## config.mk

```make
export PLATFORM = ihp-sg13g2
export DESIGN_NAME = health_exec_ctrl_flat
export DESIGN_NICKNAME = d
export VERILOG_FILES = /design/src/rtl/health_exec_ctrl_if.sv /design/src/rtl/health_exec_ctrl.sv /design/src/flat_wrapper.sv
export SDC_FILE = /design/constraint.sdc
export NUM_CORES = 1
export LEC_CHECK = 0
export BUFFER_PORTS_ARGS = -buffer_cell sg13g2_buf_2
export CAP_MARGIN = 5
export CORE_ASPECT_RATIO = 0.5
export CORE_MARGIN = 17
export CORE_UTILIZATION = 54
export CTS_CLUSTER_DIAMETER = 100
export CTS_CLUSTER_SIZE = 8
export DETAILED_ROUTE_END_ITERATION = 8
export GPL_TIMING_DRIVEN = 0
export PLACE_DENSITY = 0.9
export SYNTH_ARGS = -nofsm -noshare
export SYNTH_HDL_FRONTEND = slang
export SYNTH_SLANG_ARGS = --single-unit
export TNS_END_PERCENT = 10
```

## constraint.sdc

```tcl
create_clock -name clk -period 4.1 [get_ports clk]
set_clock_uncertainty 0.15 [all_clocks]
set_input_delay 0.41 -clock clk [delete_from_list [all_inputs] [get_ports clk]]
set_output_delay 0.41 -clock clk [all_outputs]
set_load 0.05 [all_outputs]
```

## src/rtl/health_exec_ctrl_if.sv

```systemverilog
// Instruction, memory-write, ALU and response signals of the health execution controller.
// The slave modport is the controller; the master modport is the surrounding pipeline.
interface health_exec_ctrl_if #(
  parameter int USER_BITS = 5
);
  logic                 in_valid;
  logic                 in_ready;
  logic                 is_set_height;
  logic                 is_set_weight;
  logic                 is_calc_bmi;
  logic                 is_calc_bmr;
  logic [USER_BITS-1:0] rd;
  logic [31:0]          imm_ext;
  logic [6:0]           funct7;
  logic                 mem_we_height;
  logic                 mem_we_weight;
  logic [USER_BITS-1:0] mem_index;
  logic [31:0]          mem_wdata;
  logic                 alu_start;
  logic                 alu_sel_bmr;
  logic [6:0]           alu_funct7;
  logic                 alu_done;
  logic [31:0]          alu_result;
  logic                 res_valid;
  logic                 res_ready;
  logic [31:0]          res_data;
  logic                 res_err;
  logic                 busy;

  modport slave (
    input  in_valid, is_set_height, is_set_weight, is_calc_bmi, is_calc_bmr,
    input  rd, imm_ext, funct7, alu_done, alu_result, res_ready,
    output in_ready, mem_we_height, mem_we_weight, mem_index, mem_wdata,
    output alu_start, alu_sel_bmr, alu_funct7, res_valid, res_data, res_err, busy
  );

  modport master (
    output in_valid, is_set_height, is_set_weight, is_calc_bmi, is_calc_bmr,
    output rd, imm_ext, funct7, alu_done, alu_result, res_ready,
    input  in_ready, mem_we_height, mem_we_weight, mem_index, mem_wdata,
    input  alu_start, alu_sel_bmr, alu_funct7, res_valid, res_data, res_err, busy
  );
endinterface

```

## src/rtl/health_exec_ctrl.sv

```systemverilog
// Executes decoded health instructions: per-user height/weight writes tracked by a scoreboard,
// and BMI/BMR calculations launched on an external ALU with a bounded wait.
module health_exec_ctrl #(
  parameter int USER_BITS   = 5,
  parameter int ALU_TIMEOUT = 64
) (
  input logic               clk,
  input logic               reset,
  health_exec_ctrl_if.slave bus
);
  localparam int NUM_USERS = 2 ** USER_BITS;
  localparam int CNT_W     = $clog2(ALU_TIMEOUT + 1);

  typedef enum logic [2:0] {
    S_IDLE, S_WRITE, S_CHECK, S_LAUNCH, S_WAIT, S_RESP
  } state_t;

  typedef struct packed {
    logic                 set_h;
    logic                 set_w;
    logic                 bmi;
    logic                 bmr;
    logic [USER_BITS-1:0] rd;
    logic [31:0]          imm;
    logic [6:0]           f7;
  } instr_t;

  state_t               state_q, state_d;
  instr_t               ins_q, ins_d;
  logic [CNT_W-1:0]     cnt_q, cnt_d;
  logic [31:0]          res_data_q, res_data_d;
  logic                 res_err_q, res_err_d;
  logic [NUM_USERS-1:0] h_ok_q, h_ok_d;
  logic [NUM_USERS-1:0] w_ok_q, w_ok_d;

  always_ff @(posedge clk or posedge reset) begin
    if (reset) begin
      state_q    <= S_IDLE;
      ins_q      <= '0;
      cnt_q      <= '0;
      res_data_q <= '0;
      res_err_q  <= 1'b0;
      h_ok_q     <= '0;
      w_ok_q     <= '0;
    end else begin
      state_q    <= state_d;
      ins_q      <= ins_d;
      cnt_q      <= cnt_d;
      res_data_q <= res_data_d;
      res_err_q  <= res_err_d;
      h_ok_q     <= h_ok_d;
      w_ok_q     <= w_ok_d;
    end
  end

  always_comb begin
    state_d    = state_q;
    ins_d      = ins_q;
    cnt_d      = cnt_q;
    res_data_d = res_data_q;
    res_err_d  = res_err_q;
    h_ok_d     = h_ok_q;
    w_ok_d     = w_ok_q;
    case (state_q)
      S_IDLE: begin
        if (bus.in_valid) begin
          ins_d = '{set_h: bus.is_set_height, set_w: bus.is_set_weight,
                    bmi: bus.is_calc_bmi, bmr: bus.is_calc_bmr,
                    rd: bus.rd, imm: bus.imm_ext, f7: bus.funct7};
          if (!$onehot({bus.is_set_height, bus.is_set_weight, bus.is_calc_bmi, bus.is_calc_bmr})) begin
            state_d    = S_RESP;
            res_err_d  = 1'b1;
            res_data_d = 32'd1;
          end else if (bus.is_set_height || bus.is_set_weight) begin
            state_d = S_WRITE;
          end else begin
            state_d = S_CHECK;
          end
        end
      end
      S_WRITE: begin
        if (ins_q.set_h) h_ok_d[ins_q.rd] = 1'b1;
        if (ins_q.set_w) w_ok_d[ins_q.rd] = 1'b1;
        state_d = S_IDLE;
      end
      S_CHECK: begin
        if (h_ok_q[ins_q.rd] && w_ok_q[ins_q.rd]) begin
          state_d = S_LAUNCH;
        end else begin
          state_d    = S_RESP;
          res_err_d  = 1'b1;
          res_data_d = 32'd2;
        end
      end
      S_LAUNCH: begin
        cnt_d   = CNT_W'(1);
        state_d = S_WAIT;
      end
      S_WAIT: begin
        // A completion on the last allowed cycle beats the timeout.
        if (bus.alu_done) begin
          state_d    = S_RESP;
          res_err_d  = 1'b0;
          res_data_d = bus.alu_result;
        end else if (cnt_q == CNT_W'(ALU_TIMEOUT)) begin
          state_d    = S_RESP;
          res_err_d  = 1'b1;
          res_data_d = 32'd3;
        end else begin
          cnt_d = cnt_q + CNT_W'(1);
        end
      end
      S_RESP: begin
        if (bus.res_ready) state_d = S_IDLE;
      end
      default: state_d = S_IDLE;
    endcase
  end

  // Data-path outputs come straight from the captured instruction, so they stay
  // stable for the whole operation and fall to zero with reset.
  assign bus.in_ready      = (state_q == S_IDLE);
  assign bus.busy          = (state_q != S_IDLE);
  assign bus.mem_we_height = (state_q == S_WRITE) && ins_q.set_h;
  assign bus.mem_we_weight = (state_q == S_WRITE) && ins_q.set_w;
  assign bus.mem_index     = ins_q.rd;
  assign bus.mem_wdata     = ins_q.imm;
  assign bus.alu_start     = (state_q == S_LAUNCH);
  assign bus.alu_sel_bmr   = ins_q.bmr;
  assign bus.alu_funct7    = ins_q.f7;
  assign bus.res_valid     = (state_q == S_RESP);
  assign bus.res_data      = res_data_q;
  assign bus.res_err       = res_err_q;
endmodule

```

## src/flat_wrapper.sv

```systemverilog
// flat-port wrapper written by rule: the top's interface ports become plain ports
module health_exec_ctrl_flat 
#(
  parameter int USER_BITS   = 5,
  parameter int ALU_TIMEOUT = 64
)
  (clk, reset, bus_in_valid, bus_is_set_height, bus_is_set_weight, bus_is_calc_bmi, bus_is_calc_bmr, bus_rd, bus_imm_ext, bus_funct7, bus_alu_done, bus_alu_result, bus_res_ready, bus_in_ready, bus_mem_we_height, bus_mem_we_weight, bus_mem_index, bus_mem_wdata, bus_alu_start, bus_alu_sel_bmr, bus_alu_funct7, bus_res_valid, bus_res_data, bus_res_err, bus_busy);
  health_exec_ctrl_if #(.USER_BITS(USER_BITS)) bus_i ();
  input logic clk;
  input logic reset;
  input wire logic [$bits(bus_i.in_valid)-1:0] bus_in_valid;
  input wire logic [$bits(bus_i.is_set_height)-1:0] bus_is_set_height;
  input wire logic [$bits(bus_i.is_set_weight)-1:0] bus_is_set_weight;
  input wire logic [$bits(bus_i.is_calc_bmi)-1:0] bus_is_calc_bmi;
  input wire logic [$bits(bus_i.is_calc_bmr)-1:0] bus_is_calc_bmr;
  input wire logic [$bits(bus_i.rd)-1:0] bus_rd;
  input wire logic [$bits(bus_i.imm_ext)-1:0] bus_imm_ext;
  input wire logic [$bits(bus_i.funct7)-1:0] bus_funct7;
  input wire logic [$bits(bus_i.alu_done)-1:0] bus_alu_done;
  input wire logic [$bits(bus_i.alu_result)-1:0] bus_alu_result;
  input wire logic [$bits(bus_i.res_ready)-1:0] bus_res_ready;
  output wire logic [$bits(bus_i.in_ready)-1:0] bus_in_ready;
  output wire logic [$bits(bus_i.mem_we_height)-1:0] bus_mem_we_height;
  output wire logic [$bits(bus_i.mem_we_weight)-1:0] bus_mem_we_weight;
  output wire logic [$bits(bus_i.mem_index)-1:0] bus_mem_index;
  output wire logic [$bits(bus_i.mem_wdata)-1:0] bus_mem_wdata;
  output wire logic [$bits(bus_i.alu_start)-1:0] bus_alu_start;
  output wire logic [$bits(bus_i.alu_sel_bmr)-1:0] bus_alu_sel_bmr;
  output wire logic [$bits(bus_i.alu_funct7)-1:0] bus_alu_funct7;
  output wire logic [$bits(bus_i.res_valid)-1:0] bus_res_valid;
  output wire logic [$bits(bus_i.res_data)-1:0] bus_res_data;
  output wire logic [$bits(bus_i.res_err)-1:0] bus_res_err;
  output wire logic [$bits(bus_i.busy)-1:0] bus_busy;
  assign bus_i.in_valid = bus_in_valid;
  assign bus_i.is_set_height = bus_is_set_height;
  assign bus_i.is_set_weight = bus_is_set_weight;
  assign bus_i.is_calc_bmi = bus_is_calc_bmi;
  assign bus_i.is_calc_bmr = bus_is_calc_bmr;
  assign bus_i.rd = bus_rd;
  assign bus_i.imm_ext = bus_imm_ext;
  assign bus_i.funct7 = bus_funct7;
  assign bus_i.alu_done = bus_alu_done;
  assign bus_i.alu_result = bus_alu_result;
  assign bus_i.res_ready = bus_res_ready;
  assign bus_in_ready = bus_i.in_ready;
  assign bus_mem_we_height = bus_i.mem_we_height;
  assign bus_mem_we_weight = bus_i.mem_we_weight;
  assign bus_mem_index = bus_i.mem_index;
  assign bus_mem_wdata = bus_i.mem_wdata;
  assign bus_alu_start = bus_i.alu_start;
  assign bus_alu_sel_bmr = bus_i.alu_sel_bmr;
  assign bus_alu_funct7 = bus_i.alu_funct7;
  assign bus_res_valid = bus_i.res_valid;
  assign bus_res_data = bus_i.res_data;
  assign bus_res_err = bus_i.res_err;
  assign bus_busy = bus_i.busy;
  health_exec_ctrl #(.USER_BITS(USER_BITS), .ALU_TIMEOUT(ALU_TIMEOUT)) u_core (.clk(clk), .reset(reset), .bus(bus_i));
endmodule
```

==> results_tabular.tex, run 1 <==
\begin{tabular}{lr}
\hline
Metric & Value \\
\hline
\multicolumn{2}{l}{\textbf{Outcome}} \\
Result of the run & complete, but fails checks \\
Violated checks & max-fanout violations \\
\multicolumn{2}{l}{\textbf{Clock tree}} \\
Buffer levels on the longest clock path & 3 \\
Post-cts hold buffer count & 0 \\
Root buffer cell & sg13g2\_buf\_8 \\
Post-CTS setup buffer count & 0 \\
Clock buffers created by TritonCTS & 49 \\
Insertion delay of the later-clocked pin in the worst-skew pair & 0.37 ns \\
CTS tree & built \\
Maximum level of the CTS H-tree & 5 \\
Sink count of the clock tree & 154 \\
Clock transition at the register clock pins on the worst setup and hold paths after CTS & 0.03 ns \\
Quantity of gates resized following cts & 0 \\
\multicolumn{2}{l}{\textbf{Die}} \\
Top-Level Pins & 169 \\
Initial Utilization & 0.555 \\
Area of the core & 0.0229 sq mm \\
Well Taps & 0 \\
Count of standard-cell rows & 28 \\
Width of the die & 251 microns \\
Die ar. & 0.0358 sq mm \\
Die Span Y & 142 microns \\
\multicolumn{2}{l}{\textbf{GRT}} \\
Remaining global-route overflow & 0 \\
Wire length of the first global-routing pass & 42.7 mm \\
Metal3 usage & 0.144 \\
Antenna violations before repair & 0 \\
Number of global-route vias before repair & 5855 \\
Busiest layer in global routing & Metal2 \\
Total GRT Usage & 0.103 \\
Largest net degree at the start of global routing & 17 \\
Metal4 Resource Use GR & 0.00739 \\
Metal2 Usage GRT & 0.277 \\
\multicolumn{2}{l}{\textbf{Synthesis}} \\
Fraction of synthesized cell area taken by the top area cell type & 0.594 \\
Average instance area after synthesis & 20.7 sq um \\
Most frequent cell after synthesis & sg13g2\_dfrbpq\_1 \\
Cell variety after synth & 33 \\
Syn. warnings & 1 \\
Synthesized flop and latch total & 154 \\
Cell taking the most area after synthesis & sg13g2\_dfrbpq\_1 \\
Synth Cell Area & 0.0127 sq mm \\
Synthesized net count & 700 \\
Post-synth top cells & sg13g2\_dfrbpq\_1 (154), sg13g2\_mux2\_1 (72), sg13g2\_a21o\_1 (67) \\
Most used flip-flop cell after synthesis & sg13g2\_dfrbpq\_1 \\
Post-synthesis instance total & 615 \\
Sequential cell area fraction in the yosys report & 0.594 \\
Largest cells by area after synthesis & sg13g2\_dfrbpq\_1 (59\%), sg13g2\_mux2\_1 (10\%), sg13g2\_a21o\_1 (6.7\%), sg13g2\_o21ai\_1 (3.5\%), sg13g2\_buf\_1 (3.3\%) \\
\multicolumn{2}{l}{\textbf{Power and ir drop}} \\
Leakage Power & 575 nW \\
Relative contribution of sequential cells to total power & 0.430 \\
Power consumption & 0.00729 W \\
Relative contribution of combinational cells to total power & 0.338 \\
Switching pwr & 0.00221 W \\
Sw Ratio & 0.304 \\
Power density of the placed cells & 451 mW/mm\^{}2 \\
Part of the power in the clock network & 0.232 \\
Internal power of the cells & 0.00508 W \\
Worst voltage drop across the vdd grid & 6.41 mV \\
\multicolumn{2}{l}{\textbf{Worst hold path}} \\
Startpoint of the tightest hold check path & bus\_res\_ready \\
Worst hold-check path type & in -> reg \\
\multicolumn{2}{l}{\textbf{Timing}} \\
Fin. max-slew vios & 0 \\
Number of max-fanout violations in the final report & 1 \\
Transition time of the tightest slew-check pin & 0.665 ns \\
Post-route fraction of the period consumed by the critical path & 0.633 \\
Maximum achievable frequency & 0.385 GHz \\
Number of setup violations in the final report & 0 \\
Total negative slack for setup checks & 0 ns \\
Max\_slew headroom & 0.735 \\
Final hold violation count & 0 \\
Setup ws final & 1.51 ns \\
Final-layout worst hold slack & 0.0527 ns \\
RSZ-0062 raised after global routing & no \\
Final Critical Period & 2.59 ns \\
\multicolumn{2}{l}{\textbf{Placement}} \\
GPL Wtd Cong & 0.493 \\
Placement-stage worst setup slack & 1.51 ns \\
Port Buf Inserts & 168 \\
Half-perimeter wire length after placement & 20.4 mm \\
\multicolumn{2}{l}{\textbf{Detailed routing}} \\
Via density per instance & 6.33 \\
DRC marker count from the first detailed-route iteration & 469 \\
Final routed wire length divided by cell count & 31.3 microns \\
Total iterations of the first detailed-routing run & 5 \\
Vias & 5642 \\
DRC Markers & 0 \\
ANT nets after route & 0 \\
Routed wire length & 27.9 mm \\
\multicolumn{2}{l}{\textbf{Worst setup path}} \\
Kind of end point of the critical path & flop \\
Cell-by-cell listing of the critical path & buf\_8, buf\_1, buf\_8, buf\_1, mux2\_1, nand2\_1, nand3\_1, a22oi\_1, a221oi\_1, a21oi\_2, buf\_8, buf\_1, o21ai\_1 \\
Worst setup path startpoint & u\_core.bus.mem\_index[1] \\
Worst reg2reg startpoint & u\_core.bus.mem\_index[1] \\
Critical Path RT & 4.18 ns \\
Classification of the worst setup path & reg -> reg \\
Worst Path Arrival & 2.67 ns \\
Maximum fanout along the worst path & 8 \\
Startpoint class of the critical path & flop \\
Largest stage delay on the critical path & 0.37 ns \\
Critical path's slowest cell & sg13g2\_a221oi\_1 \\
\multicolumn{2}{l}{\textbf{Cells and area}} \\
Number of antenna repair diodes & 0 \\
Fin nets & 973 \\
Layout overhead on the synthesized area & 27.2\% \\
Share of cells above drive strength 1 & 0.283 \\
\multicolumn{2}{l}{\textbf{Job}} \\
Max capacitance violation total & 0 \\
\hline
\end{tabular}
## cell usage in the layout, fill, tap and decap left out, drive strengths merged, types with 4 or more instances in the layout
| master | netlist | layout |
|---|---|---|
| buf | 79 | 350 |
| dfrbpq | 154 | 154 |
| mux2 | 72 | 72 |
| a21o | 67 | 67 |
| inv | 45 | 51 |
| o21ai | 49 | 49 |
| nand2 | 48 | 48 |
| nor2 | 18 | 18 |
| a21oi | 13 | 13 |
| nand2b | 9 | 9 |
| and2 | 9 | 9 |
| nor3 | 9 | 9 |
| a22oi | 8 | 8 |
| nand3 | 7 | 7 |
| and3 | 6 | 6 |
| a221oi | 4 | 4 |
| nor2b | 4 | 4 |
## power by group through the flow
| stage | Sequential [W] | Clock [W] | Combinational, W |
|---|---|---|---|
| 2_1_floorplan | 0.00335 | 0 | 0.00152 |
| 3_3_place_gp | 0.00314 | 0 | 0.00230 |
| 3_5_place_dp | 0.00314 | 0 | 0.00243 |
| 4_1_cts | 0.00314 | 0.00169 | 0.00246 |
| 5_1_grt | 0.00318 | 0.00177 | 0.00262 |
| 6_report | 0.00314 | 0.00169 | 0.00246 |
## through the flow
step	instances	area [sq um]	util
5_1_grt	892	16200	0.705
3_5_place_dp	837	14600	0.638
3_3_place_gp	783	14200	0.621
2_1_floorplan	615	12700	-
4_1_cts	892	16200	0.705
6_report	892	16200	0.705
## cell families (layout without fill, tap and decap cells)
| logic type | after synthesis | count (layout) | share of synthesized area |
|---|---|---|---|
| mux | 75 | 75 | 0.112 |
| simple gates | 119 | 119 | 0.0822 |
| flops | 154 | 154 | 0.594 |
| xor+xnor | 2 | 2 | 0.00228 |
| buf+inv | 124 | 401 | 0.0868 |
| compound gates | 141 | 141 | 0.123 |
## registers in the layout, summed over array words and instances (netlist names), 2 cells and up
register,count
u_core.w_ok_q,32
u_core.bus.alu_funct7,7
u_core.bus.res_data,32
u_core.state_q,3
u_core.bus.mem_index,5
u_core.cnt_q,7
u_core.h_ok_q,32
u_core.bus.mem_wdata,32
u_core.ins_q,2
## worst max-delay path: cells and delay by family (launching register included)
kind                   cells  cell delay (ns)
buffers and inverters      6             0.98
DFF                        1             0.20
AOI/OAI and AO/OA          4             0.82
muxes                      1             0.18
and+or+nand+nor            2             0.11
## final cells by class
class,instances,area (sq um)
inverters,45,270
multi-input cells,337,4060
plain buffers,79,833
clock buffers,49,1500
flip-flops and latches,154,7540
repair buffers,222,1920
clock inverters,6,32.7
fillers,927,6750
## metal layers
| layer | wire length (microns) | part of all wire |
|---|---|---|
| Metal5 | 139 | 0.0050 |
| Metal4 | 1550 | 0.056 |
| Metal3 | 11000 | 0.39 |
| Metal2 | 15200 | 0.55 |
## worst paths after layout
| kind | endpoint | slack, ns | cells past startpoint |
|---|---|---|---|
| max | u_core.bus.res_data[22] | 1.51 | 13 |
| min | u_core.state_q[0] | 0.05 | 2 |
| max reg2reg | u_core.bus.res_data[22] | 1.51 | 13 |
| min reg2reg | u_core.h_ok_q[0] | 0.13 | 1 |
| max in group asynchronous | u_core.bus.res_data[6] | 2.89 | 5 |
| min in group asynchronous | u_core.bus.res_data[8] | 0.33 | 3 |
No activity file was read; power rests on OpenSTA's default activity.
==> inputs of run 2 (changes only) <==
clock period = 2.51 ns   (was 4.1 ns; I/O delays follow)
==> results_tabular.tex, run 2 (synthesis results as in run 1) <==
\begin{tabular}{lr}
\hline
Metric & Value \\
\hline
\multicolumn{2}{l}{\textbf{Outcome}} \\
Result of the run & complete, but fails checks \\
Violated checks & max-fanout violations \\
\multicolumn{2}{l}{\textbf{Cells and area}} \\
Most frequent standard cell in the layout excluding fill and tap cells & sg13g2\_buf\_2 \\
Finished Core Util & 0.764 (+0.0589) \\
Layout overhead on the synthesized area & 37.8\% \\
Highest-count cells in the layout ignoring fill and taps & sg13g2\_buf\_2 (187), sg13g2\_dfrbpq\_1 (154), sg13g2\_buf\_1 (103) \\
Number of antenna repair diodes & 0 (unchanged) \\
Fin nets & 1056 (+8.5\%) \\
Share of cells above drive strength 1 & 0.271 (-0.0117) \\
Number of filler cells placed in the layout & 769 (-17\%) \\
\multicolumn{2}{l}{\textbf{Worst hold path}} \\
Startpoint of the tightest hold check path & bus\_alu\_result[1] \\
Terminating pin of the worst hold path & u\_core.bus.res\_data[1] \\
Instance count along the most critical hold path & 4 (+2) \\
Worst hold-check path type & in -> reg \\
\multicolumn{2}{l}{\textbf{Placement}} \\
Placement-stage worst setup slack & -0.119 ns (-1.63 ns) \\
Port Buf Inserts & 168 (unchanged) \\
Half-perimeter wire length after placement & 20.3 mm (-0.91\%) \\
GPL Wtd Cong & 0.503 (+2.1\%) \\
\multicolumn{2}{l}{\textbf{Detailed routing}} \\
DRC marker count from the first detailed-route iteration & 642 (+37\%) \\
Metal3 wirelength from detailed routing & 12.2 mm (+11\%) \\
Vias & 6337 (+12\%) \\
Routed length on Metal2 & 18.3 mm (+20\%) \\
ANT nets after route & 0 (unchanged) \\
Routed wire length & 32.7 mm (+17\%) \\
Total iterations of the first detailed-routing run & 5 (unchanged) \\
Final routed wire length divided by cell count & 33.6 microns (+7.3\%) \\
Via density per instance & 6.50 (+2.8\%) \\
Metal4 WL post-DR & 2.26 mm (+45\%) \\
DRC Markers & 0 (unchanged) \\
\multicolumn{2}{l}{\textbf{Worst setup path}} \\
Critical Path RT & 2.57 ns (-1.61 ns) \\
Critical R2R Capture & u\_core.bus.res\_data[3] \\
Classification of the worst setup path & reg -> reg \\
R2r setup slk & 0.09 ns (-1.41 ns) \\
Kind of end point of the critical path & flop \\
Worst Path Arrival & 2.48 ns (-0.19 ns) \\
Worst reg2reg startpoint & u\_core.bus.mem\_index[1] \\
Maximum fanout along the worst path & 8 (unchanged) \\
Cell count of the worst reg-to-reg path & 14 (+1) \\
Startpoint class of the critical path & flop \\
\multicolumn{2}{l}{\textbf{GRT}} \\
Largest net degree at the start of global routing & 17 (unchanged) \\
Wire length of the first global-routing pass & 48.5 mm (+14\%) \\
Number of global-route vias before repair & 6347 (+8.4\%) \\
Antenna violations before repair & 0 (unchanged) \\
Remaining global-route overflow & 0 (unchanged) \\
Total GRT Usage & 0.119 (+0.0155) \\
\multicolumn{2}{l}{\textbf{Die}} \\
Well Taps & 0 (unchanged) \\
Die Span Y & 142 microns (unchanged) \\
Die ar. & 0.0358 sq mm (unchanged) \\
Initial Utilization & 0.555 (unchanged) \\
Top-Level Pins & 169 (unchanged) \\
Count of standard-cell rows & 28 (unchanged) \\
Area of the core & 0.0229 sq mm (unchanged) \\
Width of the die & 251 microns (unchanged) \\
\multicolumn{2}{l}{\textbf{Timing}} \\
Post-route fraction of the period consumed by the critical path & 0.963 (+0.330) \\
Number of max-fanout violations in the final report & 1 (unchanged) \\
Setup ws final & 0.0934 ns (-1.41 ns) \\
Maximum achievable frequency & 0.414 GHz (+7.4\%) \\
RSZ-0062 raised after global routing & no \\
Final Critical Period & 2.42 ns (-0.178 ns) \\
Final-layout worst hold slack & 0.0199 ns (-0.0329 ns) \\
Fin. max-slew vios & 0 (unchanged) \\
Number of setup violations in the final report & 0 (unchanged) \\
Max\_slew headroom & 0.741 (+0.00674) \\
Total negative slack for setup checks & 0 ns (unchanged) \\
Final hold violation count & 0 (unchanged) \\
Transition time of the tightest slew-check pin & 0.649 ns (-0.0169 ns) \\
\multicolumn{2}{l}{\textbf{Power and ir drop}} \\
Power density of the placed cells & 695 mW/mm\^{}2 (+54\%) \\
Worst voltage drop across the vdd grid & 43.6 mV (+580\%) \\
Leakage Power & 535 nW (-7.0\%) \\
\multicolumn{2}{l}{\textbf{Clock tree}} \\
Clock buffers created by TritonCTS & 49 (unchanged) \\
Insertion delay of the later-clocked pin in the worst-skew pair & 0.36 ns (about the same) \\
Sink count of the clock tree & 154 (unchanged) \\
Clock transition at the register clock pins on the worst setup and hold paths after CTS & 0.03 ns (about the same) \\
CTS tree & built \\
Buffer levels on the longest clock path & 3 (unchanged) \\
Maximum level of the CTS H-tree & 5 (unchanged) \\
Root buffer cell & sg13g2\_buf\_8 \\
\multicolumn{2}{l}{\textbf{Job}} \\
Max capacitance violation total & 0 (unchanged) \\
\hline
\end{tabular}
-- run 2: changes by cell type in the layout (fill, tap and decap cells not counted) --
cell                  delta
sg13g2_buf_1             -8
sg13g2_inv_2             +1
sg13g2_inv_1             -1
sg13g2_buf_2            +11
sg13g2_dlygate4sd3_1    +80
-- run 2: worst max-delay path, stage by stage (launching register included) --
cell and delay [ns]:
sg13g2_dfrbpq_1 0.22, sg13g2_buf_8 0.10, sg13g2_buf_2 0.14, sg13g2_buf_4 0.14, sg13g2_buf_2 0.17, sg13g2_nand2_1 0.11
sg13g2_a21oi_1 0.12, sg13g2_o21ai_1 0.11, sg13g2_and3_2 0.12, sg13g2_a221oi_1 0.18, sg13g2_buf_2 0.15, sg13g2_a21oi_2 0.12
sg13g2_buf_8 0.11, sg13g2_buf_1 0.15, sg13g2_o21ai_1 0.16
-- run 2: area by class of cell --
class                   instances  area (sq um)  area share
clock buffers                  49          1500      0.0859
repair buffers                305          3260       0.186
flip-flops and latches        154          7540       0.431
multi-input cells             337          4060       0.232
clock inverters                 6          32.7     0.00186
inverters                      45           272      0.0155
plain buffers                  79           833      0.0476
-- run 2: worst max path at each step --
stage	startpoint	end	slack [ns]	cells after the start
after floorplan	reset	u_core.bus.alu_funct7[0]	0.56	1
after global placement	reset	u_core.bus.res_data[13]	0.03	2
after detailed placement	u_core.bus.mem_index[2]	u_core.bus.res_data[6]	-0.12	12
after CTS	u_core.bus.mem_index[1]	u_core.bus.res_data[6]	0.03	13
after global routing	u_core.bus.mem_index[1]	u_core.bus.res_data[2]	0.02	14
final	u_core.bus.mem_index[1]	u_core.bus.res_data[3]	0.09	14
-- run 2: routing by layer --
| layer | up-vias | global-route usage | part of all wire |
|---|---|---|---|
| Metal5 | - | 0 | 0.00061 |
| Metal4 | 6 | 0.0110 | 0.069 |
| Metal3 | 351 | 0.155 | 0.37 |
| Metal2 | 3077 | 0.332 | 0.56 |
| Metal1 | 2903 | - | - |
-- run 2: where the power goes --
part	switching, W	total [W]	internal, W
Sequential	0.000391	0.00516	0.00477
Clock	0.000859	0.00275	0.00189
Combinational	0.00254	0.00427	0.00173
-- run 2: what timing repair did --
item,in CTS,in global routing
gates resized for setup,0,10
setup buffers,2,0
setup endpoints to repair,24,25
hold buffers,80,0
pin swaps,1,0
hold endpoints to repair,80,0
-- run 2: metrics by stage --
stage	instances	total power (W)	instance area (sq um)
floorplan	615	0.00795	12700
global placement	783	0.00885	14200
detailed placement	838	0.00910	14600
CTS	975	0.0120	17500
global route	975	0.0126	17500
finish	975	0.0122	17500
==> inputs of run 3 (changes only) <==
CAP_MARGIN = default   (was 5)
CORE_UTILIZATION = 51   (was 54)
MAX_ROUTING_LAYER = Metal4   (was default)
PLACE_DENSITY = 0.86   (was 0.9)
==> results_tabular.tex, run 3 (synthesis results as in run 1) <==
\begin{tabular}{lr}
\hline
Metric & Value \\
\hline
\multicolumn{2}{l}{\textbf{Cells and area}} \\
Fin nets & 1055 (-0.095\%) \\
Finished Core Util & 0.717 (-0.0476) \\
Highest-count cells in the layout ignoring fill and taps & sg13g2\_buf\_2 (183), sg13g2\_dfrbpq\_1 (154), sg13g2\_buf\_1 (106) \\
Number of antenna repair diodes & 0 (unchanged) \\
Layout overhead on the synthesized area & 37.7\% (about the same) \\
Share of cells above drive strength 1 & 0.267 (-0.00383) \\
Most frequent standard cell in the layout excluding fill and tap cells & sg13g2\_buf\_2 \\
\multicolumn{2}{l}{\textbf{Clock tree}} \\
Sink count of the clock tree & 154 (unchanged) \\
Clock buffers created by TritonCTS & 49 (unchanged) \\
Buffer levels on the longest clock path & 3 (unchanged) \\
Maximum level of the CTS H-tree & 5 (unchanged) \\
CTS tree & built \\
Insertion delay of the later-clocked pin in the worst-skew pair & 0.37 ns (about the same) \\
Root buffer cell & sg13g2\_buf\_8 \\
Clock transition at the register clock pins on the worst setup and hold paths after CTS & 0.03 ns (about the same) \\
\multicolumn{2}{l}{\textbf{Power and ir drop}} \\
Leakage Power & 615 nW (+15\%) \\
Worst voltage drop across the vdd grid & 6.48 mV (-85\%) \\
Power density of the placed cells & 690 mW/mm\^{}2 (-0.80\%) \\
\multicolumn{2}{l}{\textbf{GRT}} \\
Antenna violations before repair & 0 (unchanged) \\
Largest net degree at the start of global routing & 17 (unchanged) \\
Wire length of the first global-routing pass & 46.2 mm (-4.7\%) \\
Remaining global-route overflow & 0 (unchanged) \\
Number of global-route vias before repair & 6244 (-1.6\%) \\
Total GRT Usage & 0.146 (+0.0270) \\
\multicolumn{2}{l}{\textbf{Detailed routing}} \\
DRC Markers & 0 (unchanged) \\
Vias & 5951 (-6.1\%) \\
ANT nets after route & 0 (unchanged) \\
Final routed wire length divided by cell count & 31.0 microns (-7.8\%) \\
Routed wire length & 30.2 mm (-7.9\%) \\
Via density per instance & 6.11 (-6.0\%) \\
Total iterations of the first detailed-routing run & 4 (-1) \\
DRC marker count from the first detailed-route iteration & 424 (-34\%) \\
\multicolumn{2}{l}{\textbf{Die}} \\
Die ar. & 0.0375 sq mm (+4.8\%) \\
Die Span Y & 146 microns (+2.2\%) \\
Area of the core & 0.0244 sq mm (+6.6\%) \\
Count of standard-cell rows & 29 (+3.6\%) \\
Top-Level Pins & 169 (unchanged) \\
Initial Utilization & 0.521 (-0.0341) \\
Width of the die & 257 microns (+2.5\%) \\
Well Taps & 0 (unchanged) \\
\multicolumn{2}{l}{\textbf{Timing}} \\
Number of max-fanout violations in the final report & 1 (unchanged) \\
RSZ-0062 raised after global routing & no \\
Number of setup violations in the final report & 0 (unchanged) \\
Transition time of the tightest slew-check pin & 0.563 ns (-0.0855 ns) \\
Post-route fraction of the period consumed by the critical path & 0.955 (-0.00734) \\
Final Critical Period & 2.40 ns (-0.0184 ns) \\
Total negative slack for setup checks & 0 ns (unchanged) \\
Maximum achievable frequency & 0.417 GHz (+0.77\%) \\
Fin. max-slew vios & 0 (unchanged) \\
Final hold violation count & 0 (unchanged) \\
Max\_slew headroom & 0.775 (+0.0341) \\
Final-layout worst hold slack & 0.0144 ns (-0.00542 ns) \\
\multicolumn{2}{l}{\textbf{Outcome}} \\
Violated checks & max-fanout violations \\
Result of the run & complete, but fails checks \\
\multicolumn{2}{l}{\textbf{Placement}} \\
Half-perimeter wire length after placement & 20.1 mm (-0.54\%) \\
Port Buf Inserts & 168 (unchanged) \\
GPL Wtd Cong & 0.618 (+23\%) \\
\multicolumn{2}{l}{\textbf{Worst setup path}} \\
Startpoint class of the critical path & flop \\
Kind of end point of the critical path & flop \\
Worst Path Arrival & 2.48 ns (about the same) \\
Critical Path RT & 2.59 ns (+0.02 ns) \\
Classification of the worst setup path & reg -> reg \\
Cell count of the worst reg-to-reg path & 14 (unchanged) \\
Maximum fanout along the worst path & 8 (unchanged) \\
\multicolumn{2}{l}{\textbf{Job}} \\
Max capacitance violation total & 0 (unchanged) \\
\multicolumn{2}{l}{\textbf{Worst hold path}} \\
Instance count along the most critical hold path & 4 (unchanged) \\
Worst hold-check path type & in -> reg \\
\hline
\end{tabular}
-- run 3: changes by cell type in the layout (fill, tap and decap cells not counted) --
cell | before | now
sg13g2_buf_1 | 103 | 106
sg13g2_buf_2 | 187 | 183
-- run 3: layer usage --
metal | track usage | wire [microns] | vias to the layer above
Metal1 | - | - | 2897
Metal2 | 0.287 | 17200 | 2856
Metal5 | - | 0 | -
Metal3 | 0.145 | 11500 | 198
Metal4 | 0.00567 | 1450 | 0
-- run 3: area by class of cell --
cell class              count  area (sq um)
flip-flops and latches    154          7540
fillers                   945          6910
multi-input cells         337          4060
repair buffers            304          3250
clock buffers              49          1500
plain buffers              79           833
inverters                  45           272
clock inverters             6          32.7
-- run 3: through the flow --
step | cell area (sq um) | instances | worst slack (ns) | power, W
2_1_floorplan | 12700 | 615 | 0.564 | 0.00795
3_3_place_gp | 14200 | 783 | 0.0231 | 0.00886
3_5_place_dp | 14600 | 837 | -0.109 | 0.00910
4_1_cts | 17500 | 974 | 0.0181 | 0.0120
5_1_grt | 17500 | 974 | 0.000351 | 0.0125
6_report | 17500 | 974 | 0.112 | 0.0121
-- run 3: timing repair --
action,4_1_cts,5_1_grt
resized for setup,1,5
setup buffers,2,0
gates cloned,0,0
hold buffers,80,0
pin swaps,1,0
endpoints found under the hold margin,79,0
endpoints found under the setup margin,24,24
-- run 3: final timing paths --
kind | from | end | slack [ns]
min in group asynchronous | reset | u_core.bus.res_data[28] | 0.15
hold / removal | bus_alu_done | u_core.bus.res_data[1] | 0.01
setup reg to reg | u_core.bus.mem_index[1] | u_core.bus.res_data[5] | 0.11
setup / recovery | u_core.bus.mem_index[1] | u_core.bus.res_data[5] | 0.11
hold reg to reg | u_core.h_ok_q[12] | u_core.h_ok_q[12] | 0.13
max in group asynchronous | reset | u_core.w_ok_q[27] | 1.32
-- run 3: worst max-delay path, cell delays in order (launching register included) --
cell and delay [ns]:
sg13g2_dfrbpq_1 0.19, sg13g2_buf_8 0.08, sg13g2_buf_2 0.14, sg13g2_buf_8 0.11
sg13g2_buf_2 0.17, sg13g2_mux2_1 0.20, sg13g2_nand2b_1 0.05, sg13g2_nand3_1 0.12
sg13g2_a22oi_1 0.19, sg13g2_a221oi_1 0.14, sg13g2_buf_2 0.13, sg13g2_a21oi_2 0.17
sg13g2_buf_8 0.13, sg13g2_buf_1 0.18, sg13g2_o21ai_1 0.11
-- run 3: where the power goes --
| group | switching [W] | internal [W] |
|---|---|---|
| Sequential | 0.000366 | 0.00477 |
| Clock | 0.000870 | 0.00190 |
| Combinational | 0.00245 | 0.00172 |
